===== config.mk =====
export PLATFORM = asap7
export DESIGN_NAME = checkpoint_restore_controller
export DESIGN_NICKNAME = d
export VERILOG_FILES = /design/src/rtl/checkpoint_restore_controller.sv
export SDC_FILE = /design/constraint.sdc
export NUM_CORES = 1
export LEC_CHECK = 0
export ABC_AREA = 1
export BUFFER_PORTS_ARGS = -buffer_cell BUFx2_ASAP7_75t_R
export CAP_MARGIN = 5
export CORE_MARGIN = 1.5
export CORE_UTILIZATION = 60
export CORNER = WC
export CTS_CLUSTER_DIAMETER = 25
export DETAILED_ROUTE_END_ITERATION = 10
export PLACE_DENSITY_LB_ADDON = 0.25
export SYNTH_ARGS = -nofsm -noshare
export SYNTH_HDL_FRONTEND = slang
export SYNTH_SLANG_ARGS = --single-unit
export TNS_END_PERCENT = 30

===== constraint.sdc =====
# times in ps, capacitances in fF
create_clock -name CLK -period 540 [get_ports CLK]
set_input_delay 54 -clock CLK [delete_from_list [all_inputs] [get_ports CLK]]
set_output_delay 54 -clock CLK [all_outputs]
set_load 0.5 [all_outputs]

===== src/rtl/checkpoint_restore_controller.sv =====
// Initiator side of the map-table checkpoint save/restore protocol: tracks outstanding branch
// checkpoints in age order and issues restore requests when a tracked branch resolves.
module checkpoint_restore_controller #(
  parameter int unsigned CKPT_ENTRIES    = 3,
  parameter int unsigned RETRY_LIMIT     = 15,
  parameter int unsigned ROB_INDEX_WIDTH = 6,
  parameter int unsigned COLUMN_WIDTH    = 2
) (
  input  logic                       CLK,
  input  logic                       nRST,
  input  logic                       ckpt_alloc_valid,
  input  logic [ROB_INDEX_WIDTH-1:0] ckpt_alloc_ROB_index,
  input  logic [COLUMN_WIDTH-1:0]    ckpt_alloc_safe_column,
  output logic                       ckpt_alloc_ready,
  input  logic                       resolve_valid,
  input  logic [ROB_INDEX_WIDTH-1:0] resolve_ROB_index,
  input  logic                       resolve_mispredict,
  output logic                       resolve_ready,
  output logic                       restore_checkpoint_valid,
  output logic                       restore_checkpoint_speculate_failed,
  output logic [ROB_INDEX_WIDTH-1:0] restore_checkpoint_ROB_index,
  output logic [COLUMN_WIDTH-1:0]    restore_checkpoint_safe_column,
  input  logic                       restore_checkpoint_success,
  output logic                       flush_pipeline,
  output logic                       restore_error,
  output logic                       busy
);

  localparam int unsigned IdxW   = (CKPT_ENTRIES > 1) ? $clog2(CKPT_ENTRIES) : 1;
  localparam int unsigned CntW   = $clog2(CKPT_ENTRIES + 1);
  localparam int unsigned RetryW = $clog2(RETRY_LIMIT + 1);

  typedef enum logic [0:0] {StIdle, StReq} state_e;

  state_e                     state_q, state_d;
  logic [CKPT_ENTRIES-1:0]    entry_valid_q, entry_valid_d;
  logic [ROB_INDEX_WIDTH-1:0] entry_rob_q [CKPT_ENTRIES];
  logic [COLUMN_WIDTH-1:0]    entry_col_q [CKPT_ENTRIES];
  logic [IdxW-1:0]            head_q, head_d, tail_q, tail_d, match_q, match_d;
  logic [CntW-1:0]            count_q, count_d;
  logic [RetryW-1:0]          retry_q, retry_d;
  logic [ROB_INDEX_WIDTH-1:0] req_rob_q, req_rob_d;
  logic [COLUMN_WIDTH-1:0]    req_col_q, req_col_d;
  logic                       req_spec_q, req_spec_d;
  logic                       flush_q, flush_d;
  logic                       error_q, error_d;

  logic            alloc_ready, alloc_fire, reclaim, match_hit;
  logic [IdxW-1:0] match_idx;

  function automatic logic [IdxW-1:0] idx_inc(input logic [IdxW-1:0] idx);
    return (int'(idx) == int'(CKPT_ENTRIES) - 1) ? '0 : idx + IdxW'(1);
  endfunction

  // Distance from head to idx going forward around the ring, i.e. the entry's age rank.
  function automatic int unsigned age_of(input logic [IdxW-1:0] idx, input logic [IdxW-1:0] head);
    return (idx >= head) ? int'(idx) - int'(head) : int'(idx) + int'(CKPT_ENTRIES) - int'(head);
  endfunction

  always_comb begin
    match_hit = 1'b0;
    match_idx = '0;
    for (int i = int'(CKPT_ENTRIES) - 1; i >= 0; i--) begin
      if (entry_valid_q[i] && entry_rob_q[i] == resolve_ROB_index) begin
        match_hit = 1'b1;
        match_idx = IdxW'(i);
      end
    end
  end

  assign alloc_ready = (state_q == StIdle) && (count_q != CntW'(CKPT_ENTRIES));
  assign alloc_fire  = ckpt_alloc_valid && alloc_ready;
  assign reclaim     = (count_q != '0) && !entry_valid_q[head_q];

  always_comb begin
    state_d       = state_q;
    entry_valid_d = entry_valid_q;
    head_d        = head_q;
    tail_d        = tail_q;
    count_d       = count_q + CntW'(alloc_fire) - CntW'(reclaim);
    match_d       = match_q;
    retry_d       = retry_q;
    req_rob_d     = req_rob_q;
    req_col_d     = req_col_q;
    req_spec_d    = req_spec_q;
    flush_d       = 1'b0;
    error_d       = error_q;

    if (reclaim) head_d = idx_inc(head_q);
    if (alloc_fire) begin
      entry_valid_d[tail_q] = 1'b1;
      tail_d                = idx_inc(tail_q);
    end
    if (ckpt_alloc_valid && !alloc_ready) error_d = 1'b1;

    unique case (state_q)
      StIdle: begin
        if (resolve_valid) begin
          if (match_hit) begin
            match_d    = match_idx;
            req_rob_d  = entry_rob_q[match_idx];
            req_col_d  = entry_col_q[match_idx];
            req_spec_d = resolve_mispredict;
            retry_d    = '0;
            state_d    = StReq;
          end else begin
            error_d = 1'b1;
          end
        end
      end
      StReq: begin
        if (restore_checkpoint_success) begin
          state_d = StIdle;
          if (!req_spec_q) begin
            entry_valid_d[match_q] = 1'b0;
          end else begin
            // Squash the matched entry and everything allocated after it.
            for (int i = 0; i < int'(CKPT_ENTRIES); i++) begin
              if (age_of(IdxW'(i), head_q) >= age_of(match_q, head_q) &&
                  age_of(IdxW'(i), head_q) < int'(count_q)) begin
                entry_valid_d[i] = 1'b0;
              end
            end
            tail_d  = match_q;
            count_d = CntW'(age_of(match_q, head_d));
            flush_d = 1'b1;
          end
        end else if (retry_q == RetryW'(RETRY_LIMIT - 1)) begin
          error_d = 1'b1;
          state_d = StIdle;
        end else begin
          retry_d = retry_q + RetryW'(1);
        end
      end
      default: state_d = StIdle;
    endcase
  end

  always_ff @(posedge CLK or negedge nRST) begin
    if (!nRST) begin
      state_q       <= StIdle;
      entry_valid_q <= '0;
      head_q        <= '0;
      tail_q        <= '0;
      count_q       <= '0;
      match_q       <= '0;
      retry_q       <= '0;
      req_rob_q     <= '0;
      req_col_q     <= '0;
      req_spec_q    <= 1'b0;
      flush_q       <= 1'b0;
      error_q       <= 1'b0;
    end else begin
      state_q       <= state_d;
      entry_valid_q <= entry_valid_d;
      head_q        <= head_d;
      tail_q        <= tail_d;
      count_q       <= count_d;
      match_q       <= match_d;
      retry_q       <= retry_d;
      req_rob_q     <= req_rob_d;
      req_col_q     <= req_col_d;
      req_spec_q    <= req_spec_d;
      flush_q       <= flush_d;
      error_q       <= error_d;
    end
  end

  always_ff @(posedge CLK or negedge nRST) begin
    if (!nRST) begin
      for (int i = 0; i < int'(CKPT_ENTRIES); i++) begin
        entry_rob_q[i] <= '0;
        entry_col_q[i] <= '0;
      end
    end else if (alloc_fire) begin
      entry_rob_q[tail_q] <= ckpt_alloc_ROB_index;
      entry_col_q[tail_q] <= ckpt_alloc_safe_column;
    end
  end

  assign ckpt_alloc_ready                    = alloc_ready;
  assign resolve_ready                       = (state_q == StIdle);
  assign busy                                = (state_q != StIdle);
  assign restore_checkpoint_valid            = (state_q == StReq);
  assign restore_checkpoint_speculate_failed = req_spec_q;
  assign restore_checkpoint_ROB_index        = req_rob_q;
  assign restore_checkpoint_safe_column      = req_col_q;
  assign flush_pipeline                      = flush_q;
  assign restore_error                       = error_q;

endmodule


===== asap7_excerpts/config.mk =====
# From asap7/config.mk (excerpt)
# A value set with ?= is a default, which the design's own settings replace.
export DONT_USE_CELLS          = *x1p*_ASAP7* *xp*_ASAP7*
export DONT_USE_CELLS          += SDF* ICG*
export MIN_ROUTING_LAYER       ?= M2
export MIN_CLK_ROUTING_LAYER   ?= M4
export MAX_ROUTING_LAYER       ?= M7

===== asap7_excerpts/tech.lef =====
# From asap7/lef/asap7_tech_1x_201209.lef (excerpt)
LAYER M1
  TYPE ROUTING ;
  DIRECTION VERTICAL ;
  PITCH 0.036 ;
  WIDTH 0.018 ;
END M1
LAYER M2
  TYPE ROUTING ;
  DIRECTION HORIZONTAL ;
  WIDTH 0.018 ;
  PITCH 0.045 0.036 ;
END M2
LAYER M3
  TYPE ROUTING ;
  DIRECTION VERTICAL ;
  PITCH 0.036 ;
  WIDTH 0.018 ;
END M3
LAYER M4
  TYPE ROUTING ;
  DIRECTION HORIZONTAL ;
  PITCH 0.048 ;
  WIDTH 0.024 ;
END M4
LAYER M5
  TYPE ROUTING ;
  DIRECTION VERTICAL ;
  PITCH 0.048 ;
  WIDTH 0.024 ;
END M5
LAYER M6
  TYPE ROUTING ;
  DIRECTION HORIZONTAL ;
  PITCH 0.064 ;
  WIDTH 0.032 ;
END M6
LAYER M7
  TYPE ROUTING ;
  DIRECTION VERTICAL ;
  PITCH 0.064 ;
  WIDTH 0.032 ;
  TYPE ROUTING ;
  DIRECTION VERTICAL ;
END M7
# From asap7/lef/asap7sc7p5t_28_R_1x_220121a.lef (excerpt)
SITE asap7sc7p5t
  CLASS CORE ;
  SIZE 0.054 BY 0.270 ;
END asap7sc7p5t

===== asap7_excerpts/setRC.tcl =====
# From asap7/setRC.tcl (excerpt)
# Resistance in kohm and capacitance in fF, per um of wire. Final timing uses extracted values instead.
set_layer_rc -layer M2 -resistance 4.62311E-02 -capacitance 1.84542E-01
set_layer_rc -layer M3 -resistance 3.63251E-02 -capacitance 1.53955E-01
set_layer_rc -layer M4 -resistance 2.03083E-02 -capacitance 1.89434E-01
set_layer_rc -layer M5 -resistance 1.93005E-02 -capacitance 1.71593E-01
set_layer_rc -layer M6 -resistance 1.18619E-02 -capacitance 1.76146E-01
set_layer_rc -layer M7 -resistance 1.25311E-02 -capacitance 1.47030E-01
set_wire_rc -signal -resistance 3.23151E-02 -capacitance 1.73323E-01
set_wire_rc -clock -resistance 5.13971E-02 -capacitance 1.44549E-01

===== asap7_excerpts/cells.lib =====
/* Excerpt of the cell library that the flow read, with its values unchanged. Cells: for some kinds
   of gate, the type with the most total area after synthesis of run 1. Some cells of the worst
   setup path after synthesis of run 1 are included. Some of that path's arcs have their delay
   table, with only the index points near the path's slews and loads. Where several tables fit an
   arc's edges, the slowest sets its delay; tables that set no delay on this path are left out. The
   other tables are samples, cut to their first index points. All files have the units and
   conditions of the first. Everything else is left out. */
/* asap7/lib/NLDM/asap7sc7p5t_AO_RVT_SS_nldm_211120.lib.gz */
library (asap7sc7p5t_AO_RVT_SS_nldm_211120) {
  delay_model : table_lookup;
  capacitive_load_unit (1,ff);
  leakage_power_unit : "1pW";
  time_unit : "1ps";
  voltage_unit : "1V";
  nom_temperature : 100;
  nom_voltage : 0.63;
  operating_conditions (PVT_0P63V_100C) {
    process : 1;
    temperature : 100;
    voltage : 0.63;
  }
  lu_table_template (delay_template_7x7_x1) {
    variable_1 : input_net_transition;
    variable_2 : total_output_net_capacitance;
  }
  cell (AO21x1_ASAP7_75t_R) {
    area : 0.08748;
    leakage_power () {
      value : 1595.57;
    }
    pin (Y) {
      direction : output;
      function : "(A1 * A2) + (B)";
      max_capacitance : 46.08;
    }
    pin (A1) {
      direction : input;
      capacitance : 0.514506;
    }
    pin (A2) {
      direction : input;
      capacitance : 0.528252;
    }
    pin (B) {
      direction : input;
      capacitance : 0.529141;
    }
  }
  cell (AOI21x1_ASAP7_75t_R) {
    area : 0.11664;
    pin (Y) {
      direction : output;
      function : "(!A1 * !B) + (!A2 * !B)";
      max_capacitance : 23.04;
      timing () {
        related_pin : "A2";
        timing_sense : negative_unate;
        timing_type : combinational;
        cell_rise (delay_template_7x7_x1) {
          index_1 ("10, 20, 40");
          index_2 ("0.36, 0.72, 1.44");
          values ( \
            "13.9075, 16.2542, 20.8773", \
            "16.424, 18.8221, 23.4439", \
            "19.9613, 22.8421, 28.1972" \
          );
        }
      }
      timing () {
        related_pin : "B";
        timing_sense : negative_unate;
        timing_type : combinational;
        when : "(A1 * !A2)";
        cell_fall (delay_template_7x7_x1) {
          index_1 ("20, 40");
          index_2 ("0.72, 1.44, 2.88");
          values ( \
            "14.2213, 17.3243, 22.6154", \
            "19.1656, 23.3249, 30.1635" \
          );
        }
      }
    }
    pin (A1) {
      direction : input;
      capacitance : 1.02945;
    }
    pin (A2) {
      direction : input;
      capacitance : 0.885352;
    }
    pin (B) {
      direction : input;
      capacitance : 1.06635;
    }
  }
}
/* asap7/lib/NLDM/asap7sc7p5t_INVBUF_RVT_SS_nldm_220122.lib.gz */
library (asap7sc7p5t_INVBUF_RVT_SS_nldm_211120) {
  lu_table_template (delay_template_7x7_x1) {
    variable_1 : input_net_transition;
    variable_2 : total_output_net_capacitance;
  }
  cell (BUFx6f_ASAP7_75t_R) {
    area : 0.1458;
    pin (Y) {
      direction : output;
      function : "A";
      max_capacitance : 184.32;
      timing () {
        related_pin : "A";
        timing_sense : positive_unate;
        timing_type : combinational;
        cell_rise (delay_template_7x7_x1) {
          index_1 ("80, 160, 320");
          index_2 ("5.76, 11.52");
          values ( \
            "45.89, 52.7456", \
            "59.2984, 66.3618", \
            "77.3622, 84.9622" \
          );
        }
      }
    }
    pin (A) {
      direction : input;
      capacitance : 1.11924;
    }
  }
  cell (INVx1_ASAP7_75t_R) {
    area : 0.04374;
    pin (Y) {
      direction : output;
      function : "!A";
      max_capacitance : 46.08;
      timing () {
        related_pin : "A";
        timing_sense : negative_unate;
        timing_type : combinational;
        cell_rise (delay_template_7x7_x1) {
          index_1 ("20, 40, 80");
          index_2 ("0.72, 1.44, 2.88");
          values ( \
            "15.21, 20.0288, 29.3156", \
            "20.1677, 26.8262, 36.9058", \
            "26.7299, 36.0015, 49.924" \
          );
        }
      }
    }
    pin (A) {
      direction : input;
      capacitance : 0.578766;
    }
  }
}
/* asap7/lib/NLDM/asap7sc7p5t_OA_RVT_SS_nldm_211120.lib.gz */
library (asap7sc7p5t_OA_RVT_SS_nldm_211120) {
  lu_table_template (delay_template_7x7_x1) {
    variable_1 : input_net_transition;
    variable_2 : total_output_net_capacitance;
  }
  cell (OAI21x1_ASAP7_75t_R) {
    area : 0.11664;
    pin (Y) {
      direction : output;
      function : "(!A1 * !A2) + (!B)";
      max_capacitance : 46.08;
      timing () {
        related_pin : "A1";
        timing_sense : negative_unate;
        timing_type : combinational;
        cell_rise (delay_template_7x7_x1) {
          index_1 ("10, 20, 40");
          index_2 ("1.44, 2.88, 5.76, 11.52");
          values ( \
            "21.1769, 30.4519, 48.7132, 85.1922", \
            "24.2141, 33.5061, 51.8059, 88.3018", \
            "30.4295, 39.6214, 58.0573, 94.6198" \
          );
        }
      }
    }
    pin (A1) {
      direction : input;
      capacitance : 1.02824;
    }
    pin (A2) {
      direction : input;
      capacitance : 0.874367;
    }
    pin (B) {
      direction : input;
      capacitance : 1.16756;
    }
  }
}
/* asap7/lib/NLDM/asap7sc7p5t_SEQ_RVT_SS_nldm_220123.lib */
library (asap7sc7p5t_SEQ_RVT_SS_nldm_220123) {
  lu_table_template (delay_template_7x7) {
    variable_1 : input_net_transition;
    variable_2 : total_output_net_capacitance;
  }
  power_lut_template (passive_power_template_7x1) {
    variable_1 : input_transition_time;
  }
  cell (DFFASRHQNx1_ASAP7_75t_R) {
    area : 0.37908;
    leakage_power () {
      value : 4004.39;
    }
    pin (QN) {
      direction : output;
      function : "IQN";
      max_capacitance : 46.08;
      timing () {
        related_pin : "CLK";
        timing_sense : non_unate;
        timing_type : rising_edge;
        cell_fall (delay_template_7x7) {
          index_1 ("5, 10");
          index_2 ("1.44, 2.88");
          values ( \
            "89.6984, 103.894", \
            "91.5516, 105.75" \
          );
        }
      }
    }
    pin (CLK) {
      direction : input;
      capacitance : 0.433982;
      internal_power () {
        when : "(!D * !RESETN * !SETN * !QN)";
        rise_power (passive_power_template_7x1) {
          index_1 ("5, 10, 20");
          values ( \
            "0.212268, 0.210696, 0.208206" \
          );
        }
      }
    }
    pin (D) {
      direction : input;
      capacitance : 0.527811;
    }
    pin (RESETN) {
      direction : input;
      capacitance : 0.704025;
    }
    pin (SETN) {
      direction : input;
      capacitance : 1.02641;
    }
    ff (IQN,IQNN) {
      clear : "!SETN";
      clocked_on : "CLK";
      next_state : "!D";
      preset : "!RESETN";
    }
  }
}
/* asap7/lib/NLDM/asap7sc7p5t_SIMPLE_RVT_SS_nldm_211120.lib.gz */
library (asap7sc7p5t_SIMPLE_RVT_SS_nldm_211120) {
  lu_table_template (delay_template_7x7_x1) {
    variable_1 : input_net_transition;
    variable_2 : total_output_net_capacitance;
  }
  cell (NAND2x2_ASAP7_75t_R) {
    area : 0.1458;
    pin (Y) {
      direction : output;
      function : "(!A) + (!B)";
      max_capacitance : 92.16;
      timing () {
        related_pin : "A";
        timing_sense : negative_unate;
        timing_type : combinational;
        cell_rise (delay_template_7x7_x1) {
          index_1 ("20, 40");
          index_2 ("2.88, 5.76");
          values ( \
            "24.9434, 34.3372", \
            "32.4294, 42.0363" \
          );
        }
      }
    }
    pin (A) {
      direction : input;
      capacitance : 1.79122;
    }
    pin (B) {
      direction : input;
      capacitance : 1.91095;
    }
  }
  cell (NOR2x1_ASAP7_75t_R) {
    area : 0.08748;
    leakage_power () {
      value : 1352.53;
    }
    pin (Y) {
      direction : output;
      function : "(!A * !B)";
      max_capacitance : 46.08;
    }
    pin (A) {
      direction : input;
      capacitance : 0.940205;
    }
    pin (B) {
      direction : input;
      capacitance : 0.955654;
    }
  }
}

Yosys cells after proc, flatten, opt, wreduce, memory -nomap -nowiden --
Index checks and enable logic that the tools add are counted.
Storage, ports and cells: bits in registers 51, bits in latches 0, memory bits (writable) 0, ROM bits 0, input port bits 20, memories 0
Cells by class: $add $sub $neg 16, multiply operators 0, divide/modulo/power cells 0, $lt $le $gt $ge 19, equal/unequal tests 11, shift-type cells 0, mux-type cells 65, bitwise operators 6, reduce and logical (&&, ||, !) cells 18
Operators by type and width (number):
- two-way mux 32 bit | 4
- greater-or-equal comparator 32 bit | 3
- < comparator 32 x 2 -> 1 bit | 3
- two-way mux 2 bit | 17
- two-way mux 1 bit | 21
- bitwise mux 18 bit | 1
- == test 6 bit | 3
- two-way mux 6 bit | 3
- two-way mux 4 bit | 4
- logical AND 1 bit | 13
- binary-select mux 6 bit (select 2 bit) | 1
- demux 6 bit (select 2 bit) | 1
- two-way mux 3 bit | 4
- < comparator 2 x 3 -> 1 bit (second input constant) | 3
- != test 2 bit (second input constant) | 4
- case mux 4 bit (2 select lines) | 1
- subtractor 3 x 2 -> 4 bit (first input constant) | 2
- bitwise mux 6 bit | 1
- greater-or-equal comparator 3 bit (second input constant) | 2
- inverter 2 -> 3 bit | 2
- subtractor 1 x 2 -> 3 bit (first input constant) | 2
- subtractor 2 x 2 -> 3 bit (first input constant) | 2
- adder 2 x 1 -> 2 bit (second input constant) | 2
- adder 4 x 1 -> 4 bit (second input constant) | 1
- other kinds (27) | 35

Logic depth before layout (Yosys ltp) --
Gate-level depths: netlist of run 1.
word-level depth 10, mapped depth 10

Least setup slack after synthesis of run 1 --
No wires, ideal clock.
path kind flip-flop to flip-flop, from register entry_rob_q[7] (netlist name), to register req_rob_q[1] (netlist: restore_checkpoint_ROB_index[1]), setup time 36.5 ps, arrival 404.2 ps, data required time 503.5 ps, setup slack 99.3 ps, stages on the path, launching flop included 11, buffers on the path 1, cells stage by stage DFFASRHQNx1 -> INVx1 -> NAND2x1 -> NAND3x2 -> INVx1 -> NAND2x2 -> NAND2x2 -> OAI21x1 -> BUFx6f -> AOI21x1 -> AOI21x1
On the way: cells in the longest elaborated chain, start to end 8, elaborated cells between the ends (all ways) 11
Ends and longest elaborated chain:
- start: declaration | line 37 | logic [ROB_INDEX_WIDTH-1:0] entry_rob_q [CKPT_ENTRIES];
- start signal: indexed assignment | line 176 | entry_rob_q[tail_q] <= ckpt_alloc_ROB_index;
- == test 6 bit | line 64 | if (entry_valid_q[i] && entry_rob_q[i] == resolve_ROB_index) begin
- logical AND 1 bit | line 64
- two-way mux 2 bit (2 in a row) | line 64
- inverter 2 -> 3 bit (implied by the code) | line 101 | req_rob_d = entry_rob_q[match_idx];
- binary-select mux 6 bit (select 2 bit) | line 101
- two-way mux 6 bit (implied by the code) (2 in a row) | line 101
- end signal: assignment | line 161 | req_rob_q <= req_rob_d;
- end: declaration | line 42 | logic [ROB_INDEX_WIDTH-1:0] req_rob_q, req_rob_d;
Parallel ways exist; a longest one is shown, timed or not. The select of a mux whose other input is x is not followed. A chain may end at the register's enable or synchronous reset.

Final worst setup path of run 1 --
from register entry_rob_q[7] (netlist name), to register req_rob_q[2] (netlist: restore_checkpoint_ROB_index[2])
On the way: cells in the longest elaborated chain, start to end 8, elaborated cells between the ends (all ways) 11
Ends and longest elaborated chain (line):
- == test 6 bit * | 64
- logical AND 1 bit * | 64
- two-way mux 2 bit (2 in a row) | 64
- inverter 2 -> 3 bit (implied by the code) | 101
- binary-select mux 6 bit (select 2 bit) | 101
- two-way mux 6 bit (implied by the code) (2 in a row) | 101
Every way passes the cells marked *; elsewhere a longest branch is shown, timed or not. The select of a mux whose other input is x is not followed.

Use of the excerpt's cells after synthesis of run 1 --
Cells by type:
- DFFASRHQNx1 | number 51, area of all instances 19.333 um^2
- NOR2x1 | number 57, area of all instances 4.986 um^2
- AO21x1 | number 40, area of all instances 3.499 um^2
- AOI21x1 | number 28, area of all instances 3.266 um^2
- OAI21x1 | number 28, area of all instances 3.266 um^2
- INVx1 | number 54, area of all instances 2.362 um^2
- NAND2x2 | number 7, area of all instances 1.021 um^2
- BUFx6f | number 4, area of all instances 0.583 um^2
- other types (29) | number 125, area of all instances 14.595 um^2
- total | number 394, area of all instances 52.911 um^2

Worst setup path after synthesis of run 1, arc by arc --
No wires, ideal clock.
Start of the path: path kind flip-flop to flip-flop, clock arrival at the launching flip-flop 0.0 ps
Arc by arc:
- DFFASRHQNx1 | arc CLK to QN, transitions rise to fall, input slew 0.0 ps, fanout 3, load capacitance 2.55 fF, cell delay 98.8 ps, output arrival 98.8 ps
- INVx1 | arc A to Y, transitions fall to rise, input slew 56.6 ps, fanout 2, load capacitance 1.44 fF, cell delay 30.6 ps, output arrival 129.3 ps
- NAND2x1 | arc A to Y, transitions rise to fall, input slew 36.2 ps, fanout 1, load capacitance 2.32 fF, cell delay 26.0 ps, output arrival 155.3 ps
- NAND3x2 | arc B to Y, transitions fall to rise, input slew 28.7 ps, fanout 2, load capacitance 2.34 fF, cell delay 29.4 ps, output arrival 184.7 ps
- INVx1 | arc A to Y, transitions rise to fall, input slew 40.0 ps, fanout 1, load capacitance 1.73 fF, cell delay 25.2 ps, output arrival 209.9 ps
- NAND2x2 | arc A to Y, transitions fall to rise, input slew 26.7 ps, fanout 4, load capacitance 4.88 fF, cell delay 34.0 ps, output arrival 244.0 ps
- NAND2x2 | arc B to Y, transitions rise to fall, input slew 46.8 ps, fanout 3, load capacitance 2.48 fF, cell delay 22.6 ps, output arrival 266.5 ps
- OAI21x1 | arc A1 to Y, transitions fall to rise, input slew 25.0 ps, fanout 5, load capacitance 5.23 fF, cell delay 50.0 ps, output arrival 316.5 ps
- BUFx6f | arc A to Y, transitions rise to rise, input slew 85.0 ps, fanout 10, load capacitance 9.70 fF, cell delay 51.4 ps, output arrival 368.0 ps
- AOI21x1 | arc B to Y, transitions rise to fall, input slew 31.1 ps, fanout 1, load capacitance 0.88 fF, cell delay 17.8 ps, output arrival 385.8 ps
- AOI21x1 | arc A2 to Y, transitions fall to rise, input slew 24.6 ps, fanout 1, load capacitance 0.53 fF, cell delay 18.4 ps, output arrival 404.2 ps
At the end point: arrival 404.2 ps, data required time 503.5 ps, setup slack 99.3 ps

==> metrics.cfg, run 1 <==
[power]
ir_worst_vdd_mv=2.87
p_leak_nw=541
pwr_density_cell_mw_per_mm2=9270
pwr-share-seq_pct=32.7
switching_share_pct=45.7
p_int_mw=0.303
comb_power_share_pct=60.0
switchingPower_mw=0.256
p_clk_share_pct=7.3

[setup_path]
r2r-end=restore_checkpoint_ROB_index[2]$_DFFE_PN0P_
setup.worst_path.end_class=flop
required_ps=601
cp-startpoint=entry_rob_q[7]$_DFFE_PN0P_
r2r.worst_path.cells=10
rr_startpoint=entry_rob_q[7]$_DFFE_PN0P_
arrival_ps=562
cp_cell_sequence=INVx1 -> NAND2x1 -> NAND3x2 -> INVx1 -> NAND2x2 -> NAND2x2 -> OAI21x1 -> BUFx3 -> AOI21x1 -> AOI21x1
start_kind=flop
r2r_setup_slack_ps=39
cp_num_cells=10
critical_path.max_stage_delay_ps=124
path_class=reg2reg
critPathCapture=restore_checkpoint_ROB_index[2]$_DFFE_PN0P_
critical_path.top_delay_family=buffers and inverters
crit_slowest_cell=DFFASRHQNx1
worst-path-buf-inv=3
cp_max_fo=10

[detailed_routing]
wl_um=969
via_per_inst=6.43
firstDrtPassIters=2
drt-initial-drc-count=96
dr_wl_m3_um=518
wl_m4_um=75
drcViolationCount=0
via_count=3615
routedWlPerCell_um=1.72
postRouteAntennaNets=0
wl_m2_um=351

[global_route]
grt.overflow.total=0
track_usage_pct=8.00
grt_max_degree=28
grt_pass1_vias=3470
grt_pass1_wl_um=1610

[sta]
setup_viol_count_final=0
skew_ps=12.2
relSlewSlack_pct=42.2
fmax_mhz=2000
finalMaxSlewViolations=0
period_needed_ps=501
timing_hold_violations_final=0
post-route-period-util_pct=92.8
rsz0062_at_grt=no
tightest_slew_ps=185
fin_tns_setup_ps=0

[yosys]
synth_seq_cells=51
synthSimpleGateAreaFrac_pct=26.6
synthAdderAreaFrac_pct=0
synth_comb_area_leader=simple AND/OR/NAND/NOR gates
synth.avg_cell_area_um2=0.134
synth_area_um2=52.9
synth_ff_type=DFFASRHQNx1
ys_types=37
synthArstFlopShare_pct=100
synth-seq-area-share_pct=36.5
synth_compound_area_share_pct=22.2
synth_xor_area_share_pct=6.39
synth_cells=394
yosys_warnings=1

[clock_network]
clk_latency_ps=90
cts-root-buf=BUFx2
htreeDepth=2
cts_resized=0
clockBufferDepth=2
tritoncts=built
cts.sink_count=51
path_clk_slew_ps=81
cts-buffers-inserted=5

[cells_and_area]
multiInputGateArea_um2=29.2
seq_area_um2=19.3
stdcell_count=562
mostFrequentLayoutCells=BUFx2 (58), NOR2x1 (57), INVx1 (54)
fillers=472
syn_to_final_growth_pct=14.1
drive_gt1_share_pct=24.5
fin_nets=513
layout_commonest_cell=BUFx2
n_antenna_cell=0

[place]
dp.cells=542
gp_congestion=0.540
hpwl_um=779
port_buffers=34

[floorplanning]
dieArea_um2=154
core-area_um2=85.8
rows=34
die_width_um=12.4
start_util_pct=61.7
top_level_ports=35
die_y_um=12.4

[hold_path]
min_path_type=in2reg
hp-start=ckpt_alloc_safe_column[1]

[job]
maxCapViolCount=0

[run_status]
status=finished, final reports clean

[power groups by stage]
stage,sequential (mW),clock (mW),combinational (mW)
final,0.183,0.0407,0.335
after global routing,0.186,0.0442,0.353
after CTS,0.183,0.0413,0.336
after detailed placement,0.186,0,0.334
after global placement,0.185,0,0.330
after floorplan,0.176,0,0.300
[how the worst min path moves through the flow]
| stage | end | slack (ps) | cells past startpoint |
|---|---|---|---|
| 3_5_place_dp | restore_checkpoint_speculate_failed$_DFFE_PN0P_ | 92 | 2 |
| 5_1_grt | entry_col_q[5]$_DFFE_PN0P_ | 1 | 3 |
| 4_1_cts | retry_q[0]$_DFFE_PN0P_ | 3 | 2 |
| 3_3_place_gp | restore_checkpoint_speculate_failed$_DFFE_PN0P_ | 93 | 2 |
| 2_1_floorplan | busy$_DFF_PN0_ | 26 | 0 |
| 6_report | entry_col_q[1]$_DFFE_PN0P_ | 7 | 3 |
[final cells by class]
cell class                      count  area share (%)
Inverter                           61            4.69
Clock inverter                      3           0.483
Tie cell                           51            3.70
Sequential cell                    51            32.0
Clock buffer                        5           0.604
Tap cell                           68            3.29
Multi-Input combinational cell    267            48.4
Timing Repair Buffer               56            6.84
[flip-flops by register name (all words and copies together), names as in the netlist]
| name | flops |
|---|---|
| busy | 1 |
| count_q | 2 |
| entry_col_q | 6 |
| entry_rob_q | 18 |
| entry_valid_q | 3 |
| flush_pipeline | 1 |
| head_q | 2 |
| match_q | 2 |
| restore_checkpoint_ROB_index | 6 |
| restore_checkpoint_safe_column | 2 |
| restore_checkpoint_speculate_failed | 1 |
| restore_error | 1 |
| retry_q | 4 |
| tail_q | 2 |
[per-layer routing]
layer	global-route usage (%)	share of wire, %
M7	0	0
M6	0	0
M5	1.56	2.5
M4	1.75	7.7
M3	17.6	53
M2	17.8	36
[cell usage after synthesis (4+ instances only)]
master | instances | share of area, %
BUFx3 | 5 | 0.83
NAND3x1 | 12 | 3.6
OA21x2 | 4 | 0.77
AOI21x1 | 28 | 6.2
NAND2x2 | 7 | 1.9
BUFx6f | 4 | 1.1
NOR3x1 | 4 | 1.2
AO21x1 | 40 | 6.6
INVx1 | 54 | 4.5
NAND2x1 | 20 | 3.3
DFFASRHQNx1 | 51 | 37
AND2x2 | 10 | 1.7
NOR2x1 | 57 | 9.4
AND3x1 | 14 | 2.3
OAI21x1 | 28 | 6.2
XOR2x2 | 14 | 4.2
INVx2 | 5 | 0.55
XNOR2x2 | 6 | 1.8
[what timing repair did]
action / in CTS / in global routing
hold endpoints to repair: 51 / 4
setup buffers: 0 / 0
hold buffers: 10 / 2
[per-stage QoR]
stage / total power, mW / hold WS [ps] / utilization, % / cell area (um^2) / setup WS (ps)
floorplan: 0.476 / 25.8 / - / 55.1 / 99.3
global placement: 0.515 / 92.8 / 68.6 / 58.8 / 58.0
detailed placement: 0.520 / 92.2 / 68.6 / 58.8 / 51.2
CTS: 0.561 / 2.92 / 70.2 / 60.2 / 38.7
global route: 0.584 / 1.37 / 70.4 / 60.3 / 17.3
finish: 0.559 / 6.85 / 70.4 / 60.3 / 39.1
[worst min-delay path, delay by kind of cell]
| family | cells | cell delay [ps] |
|---|---|---|
| AO/OA/AOI/OAI | 1 | 31 |
| buffers and inverters | 2 | 52 |
[cells by family (layout without fill, tap and decap cells)]
logic type / count (synthesis) / after routing
AND/OR/NAND/NOR: 136 / 136
AO/OA/AOI/OAI: 110 / 110
buffers and inverters: 75 / 125
flip-flops: 51 / 51
XOR/XNOR: 21 / 21
other: 1 / 51
No activity file was read; power rests on OpenSTA's default activity.
==> run 2, diff against run 1 <==
Settings changed: CORE_ASPECT_RATIO set to 1.25, CORE_UTILIZATION 60 to 31.
==> run 2 against run 1 <==
- final area is 2.5% higher
- fmax is 2.7% higher
- register-to-register slack better by 13 ps
- utilization is 33 points lower
- sequential power hardly changed
- global-route usage is 2.6 points lower
- hold slack better by 3.1 ps
- first-iteration DRC count is 46% lower
- die area is 68% higher
- cell count is 6.9% higher
- largest cell class unchanged
- highest routed layer unchanged
==> metrics.cfg, run 2 (synthesis gave the netlist of run 1 again) <==
[setup_path]
critical_path.top_delay_family=simple AND/OR/NAND/NOR gates
start_kind=flop
critical_path.max_stage_delay_ps=117
required_ps=600
arrival_ps=548
cp_cell_sequence=INVx1 -> NAND2x1 -> NAND3x2 -> INVx1 -> NAND2x2 -> NAND2x2 -> OAI21x1 -> BUFx2 -> NAND3x1 -> OAI21x1
rr_startpoint=entry_rob_q[7]$_DFFE_PN0P_
cp_max_fo=8
worst-path-buf-inv=3
path_class=reg2reg
crit_slowest_cell=DFFASRHQNx1
cp-startpoint=entry_rob_q[7]$_DFFE_PN0P_
setup.worst_path.end_class=flop

[run_status]
status=finished, final reports clean

[sta]
fmax_mhz=2050
fin_tns_setup_ps=0
tightest_slew_ps=177
whs_ps=9.98
finalMaxSlewViolations=0
relSlewSlack_pct=44.6
post-route-period-util_pct=90.3
rsz0062_at_grt=no
period_needed_ps=488
setup_viol_count_final=0
timing_hold_violations_final=0
skew_ps=6.65

[place]
hpwl_um=862
port_buffers=34
gp_congestion=0.524

[detailed_routing]
drt-initial-drc-count=52
firstDrtPassIters=2
postRouteAntennaNets=0
via_count=3566
drcViolationCount=0
routedWlPerCell_um=1.83
wl_um=1100
via_per_inst=5.93

[global_route]
track_usage_pct=5.40
grt_pass1_wl_um=1760
grt_pass1_vias=3477
grt.overflow.total=0
grt_max_degree=28

[power]
pwr_density_cell_mw_per_mm2=9220
ir_worst_vdd_mv=1.62
p_leak_nw=555

[floorplanning]
die_width_um=14.7
core-area_um2=167
rows=53
top_level_ports=35
die_y_um=17.6
dieArea_um2=259
start_util_pct=31.7

[clock_network]
cts-buffers-inserted=5
clk_latency_ps=87
htreeDepth=2
tritoncts=built
clockBufferDepth=2
cts.sink_count=51
cts_resized=0
cts-root-buf=BUFx4
path_clk_slew_ps=43

[job]
maxCapViolCount=0

[cells_and_area]
layout_commonest_cell=NOR2x1
syn_to_final_growth_pct=16.9
largest_register_ffs=18
mostFrequentLayoutCells=NOR2x1 (57), INVx1 (54), BUFx2 (52)
n_antenna_cell=0
largest_register=entry_rob_q
fin_nets=514
drive_gt1_share_pct=24.6

[hold_path]
min_path_type=in2async

==> run 2: changes by cell type in the layout (fill, tap and decap cells not counted), sizes merged <==
cell  before  now
BUF       61   64
INV       64   62
==> run 2: where the power goes <==
part,total (mW),internal (mW),switching (mW),leakage (nW)
Clock,0.0501,0.0214,0.0287,14.9
Sequential,0.183,0.140,0.0424,120
Combinational,0.337,0.154,0.183,420
==> run 2: worst paths after layout <==
kind / endpoint / slack (ps) / depth (start not counted)
max in group asynchronous: restore_checkpoint_ROB_index[0]$_DFFE_PN0P_ / 376 / 3
worst min register to register: restore_checkpoint_ROB_index[0]$_DFFE_PN0P_ / 102 / 3
worst min-delay path: flush_pipeline$_DFF_PN0_ / 10 / 2
worst max register to register: retry_q[1]$_DFFE_PN0P_ / 52 / 10
min in group CLK: restore_checkpoint_speculate_failed$_DFFE_PN0P_ / 19 / 3
worst max-delay path: retry_q[1]$_DFFE_PN0P_ / 52 / 10
==> run 2: metrics by stage <==
stage	utilization, %	total power [mW]	setup slack, ps	instance area [um^2]	cells
3_5_place_dp	36.1	0.524	53.9	60.2	583
6_report	37.1	0.570	52.2	61.8	601
5_1_grt	37.1	0.597	29.9	61.8	601
3_3_place_gp	36.1	0.521	61.8	60.2	583
2_1_floorplan	-	0.476	99.3	55.1	444
4_1_cts	37.1	0.575	51.7	61.8	601
==> run 2: per-layer routing <==
| layer | track usage (%) | wire length, um | share of wire (%) | vias to the layer above |
|---|---|---|---|---|
| M1 | - | - | - | 1414 |
| M7 | 0 | 0 | 0 | - |
| M3 | 11.2 | 562 | 51 | 116 |
| M5 | 1.80 | 33 | 3.0 | 0 |
| M6 | 0 | 0 | 0 | 0 |
| M2 | 11.9 | 456 | 41 | 2013 |
| M4 | 1.19 | 47 | 4.3 | 23 |
==> run 2: worst reg2reg max path, stage by stage (launching register included) <==
cell	delay (ps)
DFFASRHQNx1	117
INVx1	34
NAND2x1	28
NAND3x2	32
INVx1	27
NAND2x2	36
NAND2x2	24
OAI21x1	67
BUFx2	65
NAND3x1	21
OAI21x1	15
==> run 2: what timing repair did <==
action | 4_1_cts | 5_1_grt
setup buffers | 0 | 0
hold buffers | 10 | 0
endpoints found under the hold margin | 49 | 0
==> run 2: layout make-up <==
cell class | instances | area (um^2)
multi-input cells | 267 | 29.2
well taps | 106 | 3.09
repair buffers | 57 | 4.30
fillers | 834 | 105
clock buffers | 7 | 0.787
flip-flops and latches | 51 | 19.3
tie cells | 51 | 2.23
inverters | 61 | 2.83
clock inverters | 1 | 0.0875
==> run 3, diff against run 2 <==
Settings changed: CORE_ASPECT_RATIO 1.25 to 0.75, REMOVE_ABC_BUFFERS set to 1.
==> run 3 against run 2 <==
- final area down 1.2%
- critical path type unchanged
- sequential share of layout area is 0.40 points higher
- first-iteration DRC count up 7.7%
==> metrics.cfg, run 3 (synthesis gave the netlist of run 1 again) <==
[global_route]
grt_pass1_wl_um=1790
grt_max_degree=30
grt_pass1_vias=3333
track_usage_pct=5.43
grt.overflow.total=0

[clock_network]
path_clk_slew_ps=50
cts.sink_count=51
cts_setup_buffers=0
cts-root-buf=BUFx4
htreeDepth=2
clk_latency_ps=91
cts_resized=0
clockBufferDepth=2
cts-buffers-inserted=5
tritoncts=built

[hold_path]
min_path_type=in2async

[cells_and_area]
syn_to_final_growth_pct=15.4
largest_register=entry_rob_q
largest_register_ffs=18
fin_nets=516
postLayoutCellArea_um2=61.1
drive_gt1_share_pct=24.9
n_antenna_cell=0
fillers=855
stdcell_count=579
fin_util_pct=36.6
mostFrequentLayoutCells=NOR2x1 (57), BUFx2 (57), INVx1 (54)

[detailed_routing]
via_per_inst=6.33
wl_m4_um=90
firstDrtPassIters=4
drcViolationCount=0
dr_wl_m3_um=467
postRouteAntennaNets=0
via_count=3666
wl_um=1140
routedWlPerCell_um=1.97
drt-initial-drc-count=56
wl_m2_um=555

[power]
p_leak_nw=550
pwr_density_cell_mw_per_mm2=9250
power.total_mw=0.565
ir_worst_vdd_mv=2.07

[floorplanning]
dieArea_um2=259
die_width_um=18.1
rows=41
start_util_pct=31.7
top_level_ports=35
die_y_um=14.3
core-area_um2=167

[sta]
tightest_slew_ps=176
relSlewSlack_pct=45.1
finalMaxSlewViolations=0
post-route-period-util_pct=89.6
fin_tns_setup_ps=0
rsz0062_at_grt=no
period_needed_ps=484
timing_hold_violations_final=0
setup_viol_count_final=0
fmax_mhz=2070
skew_ps=8.47

[setup_path]
arrival_ps=543
path_class=reg2reg
r2r.worst_path.cells=10
rr_startpoint=entry_rob_q[7]$_DFFE_PN0P_
critical_path.max_stage_delay_ps=115
r2r-end=restore_checkpoint_ROB_index[2]$_DFFE_PN0P_
cp_max_fo=7
required_ps=599
setup.worst_path.end_class=flop
cp_cell_sequence=INVx1 -> NAND2x1 -> NAND3x2 -> INVx1 -> NAND2x2 -> NAND2x2 -> NOR2x1 -> BUFx2 -> AOI21x1 -> AOI21x1
start_kind=flop
crit_slowest_cell=DFFASRHQNx1
r2r_setup_slack_ps=56

[place]
placed_area_um2=59.6
gp_congestion=0.550
dp.cells=561
port_buffers=34
hpwl_um=900

[run_status]
status=finished, final reports clean

[job]
maxCapViolCount=0

[run 3: cell count changes in the layout (fill, tap and decap cells not counted)]
cell	before	now
BUFx6f	1	0
BUFx5	0	1
BUFx2	52	57
INVx3	0	2
BUFx10	1	0
BUFx3	5	1
[run 3: critical path, delay by kind of cell, from the launching register on]
| family | cells | cell delay [ps] |
|---|---|---|
| simple gates | 5 | 172 |
| compound gates | 2 | 43 |
| flops | 1 | 115 |
| buf+inv | 3 | 123 |
[run 3: cell type report]
type	count	area, um^2	share of cell area [%]
Clock buffer	5	0.510	0.836
Tie cell	51	2.23	3.65
Tap cell	82	2.39	3.92
Multi-Input combinational cell	267	29.2	47.8
Timing Repair Buffer	59	4.36	7.14
Sequential cell	51	19.3	31.7
Inverter	61	2.83	4.63
Clock inverter	3	0.233	0.382
[run 3: report_power, final]
group | total [mW] | internal (mW) | switching [mW] | leakage, nW
sequential | 0.183 | 0.139 | 0.0439 | 120
combinational | 0.336 | 0.153 | 0.183 | 418
clock | 0.0460 | 0.0152 | 0.0308 | 11.8
total | 0.565 | 0.307 | 0.257 | 550
[run 3: worst max path at each step]
stage               cells past startpoint                        from                                          end
finish                                 10  entry_rob_q[7]$_DFFE_PN0P_  restore_checkpoint_ROB_index[2]$_DFFE_PN0P_
CTS                                     9  entry_rob_q[8]$_DFFE_PN0P_  restore_checkpoint_ROB_index[4]$_DFFE_PN0P_
floorplan                              10  entry_rob_q[7]$_DFFE_PN0P_                       retry_q[0]$_DFFE_PN0P_
global placement                       10  entry_rob_q[7]$_DFFE_PN0P_  restore_checkpoint_ROB_index[2]$_DFFE_PN0P_
detailed placement                     10  entry_rob_q[7]$_DFFE_PN0P_  restore_checkpoint_ROB_index[4]$_DFFE_PN0P_
global route                           10  entry_rob_q[7]$_DFFE_PN0P_  restore_checkpoint_ROB_index[3]$_DFFE_PN0P_
[run 3: metrics by stage]
| step | worst slack, ps | hold slack (ps) |
|---|---|---|
| CTS | 53.1 | 4.98 |
| floorplan | 35.9 | 25.8 |
| detailed placement | 59.3 | 92.6 |
| global route | 30.5 | 3.99 |
| global placement | 62.7 | 93.0 |
| finish | 56.3 | 2.00 |
[run 3: what timing repair did]
action | CTS | global route
endpoints found under the hold margin | 47 | 0
hold buffers | 10 | 0
setup endpoints to repair | 0 | 0
[run 3: routing by layer]
metal	vias up	global-route usage [%]	share of wire (%)
M3	157	8.83	41
M5	0	1.20	2.3
M7	-	0	0
M6	0	0	0
M4	24	1.85	7.9
M2	2067	15.0	49
M1	1418	-	-
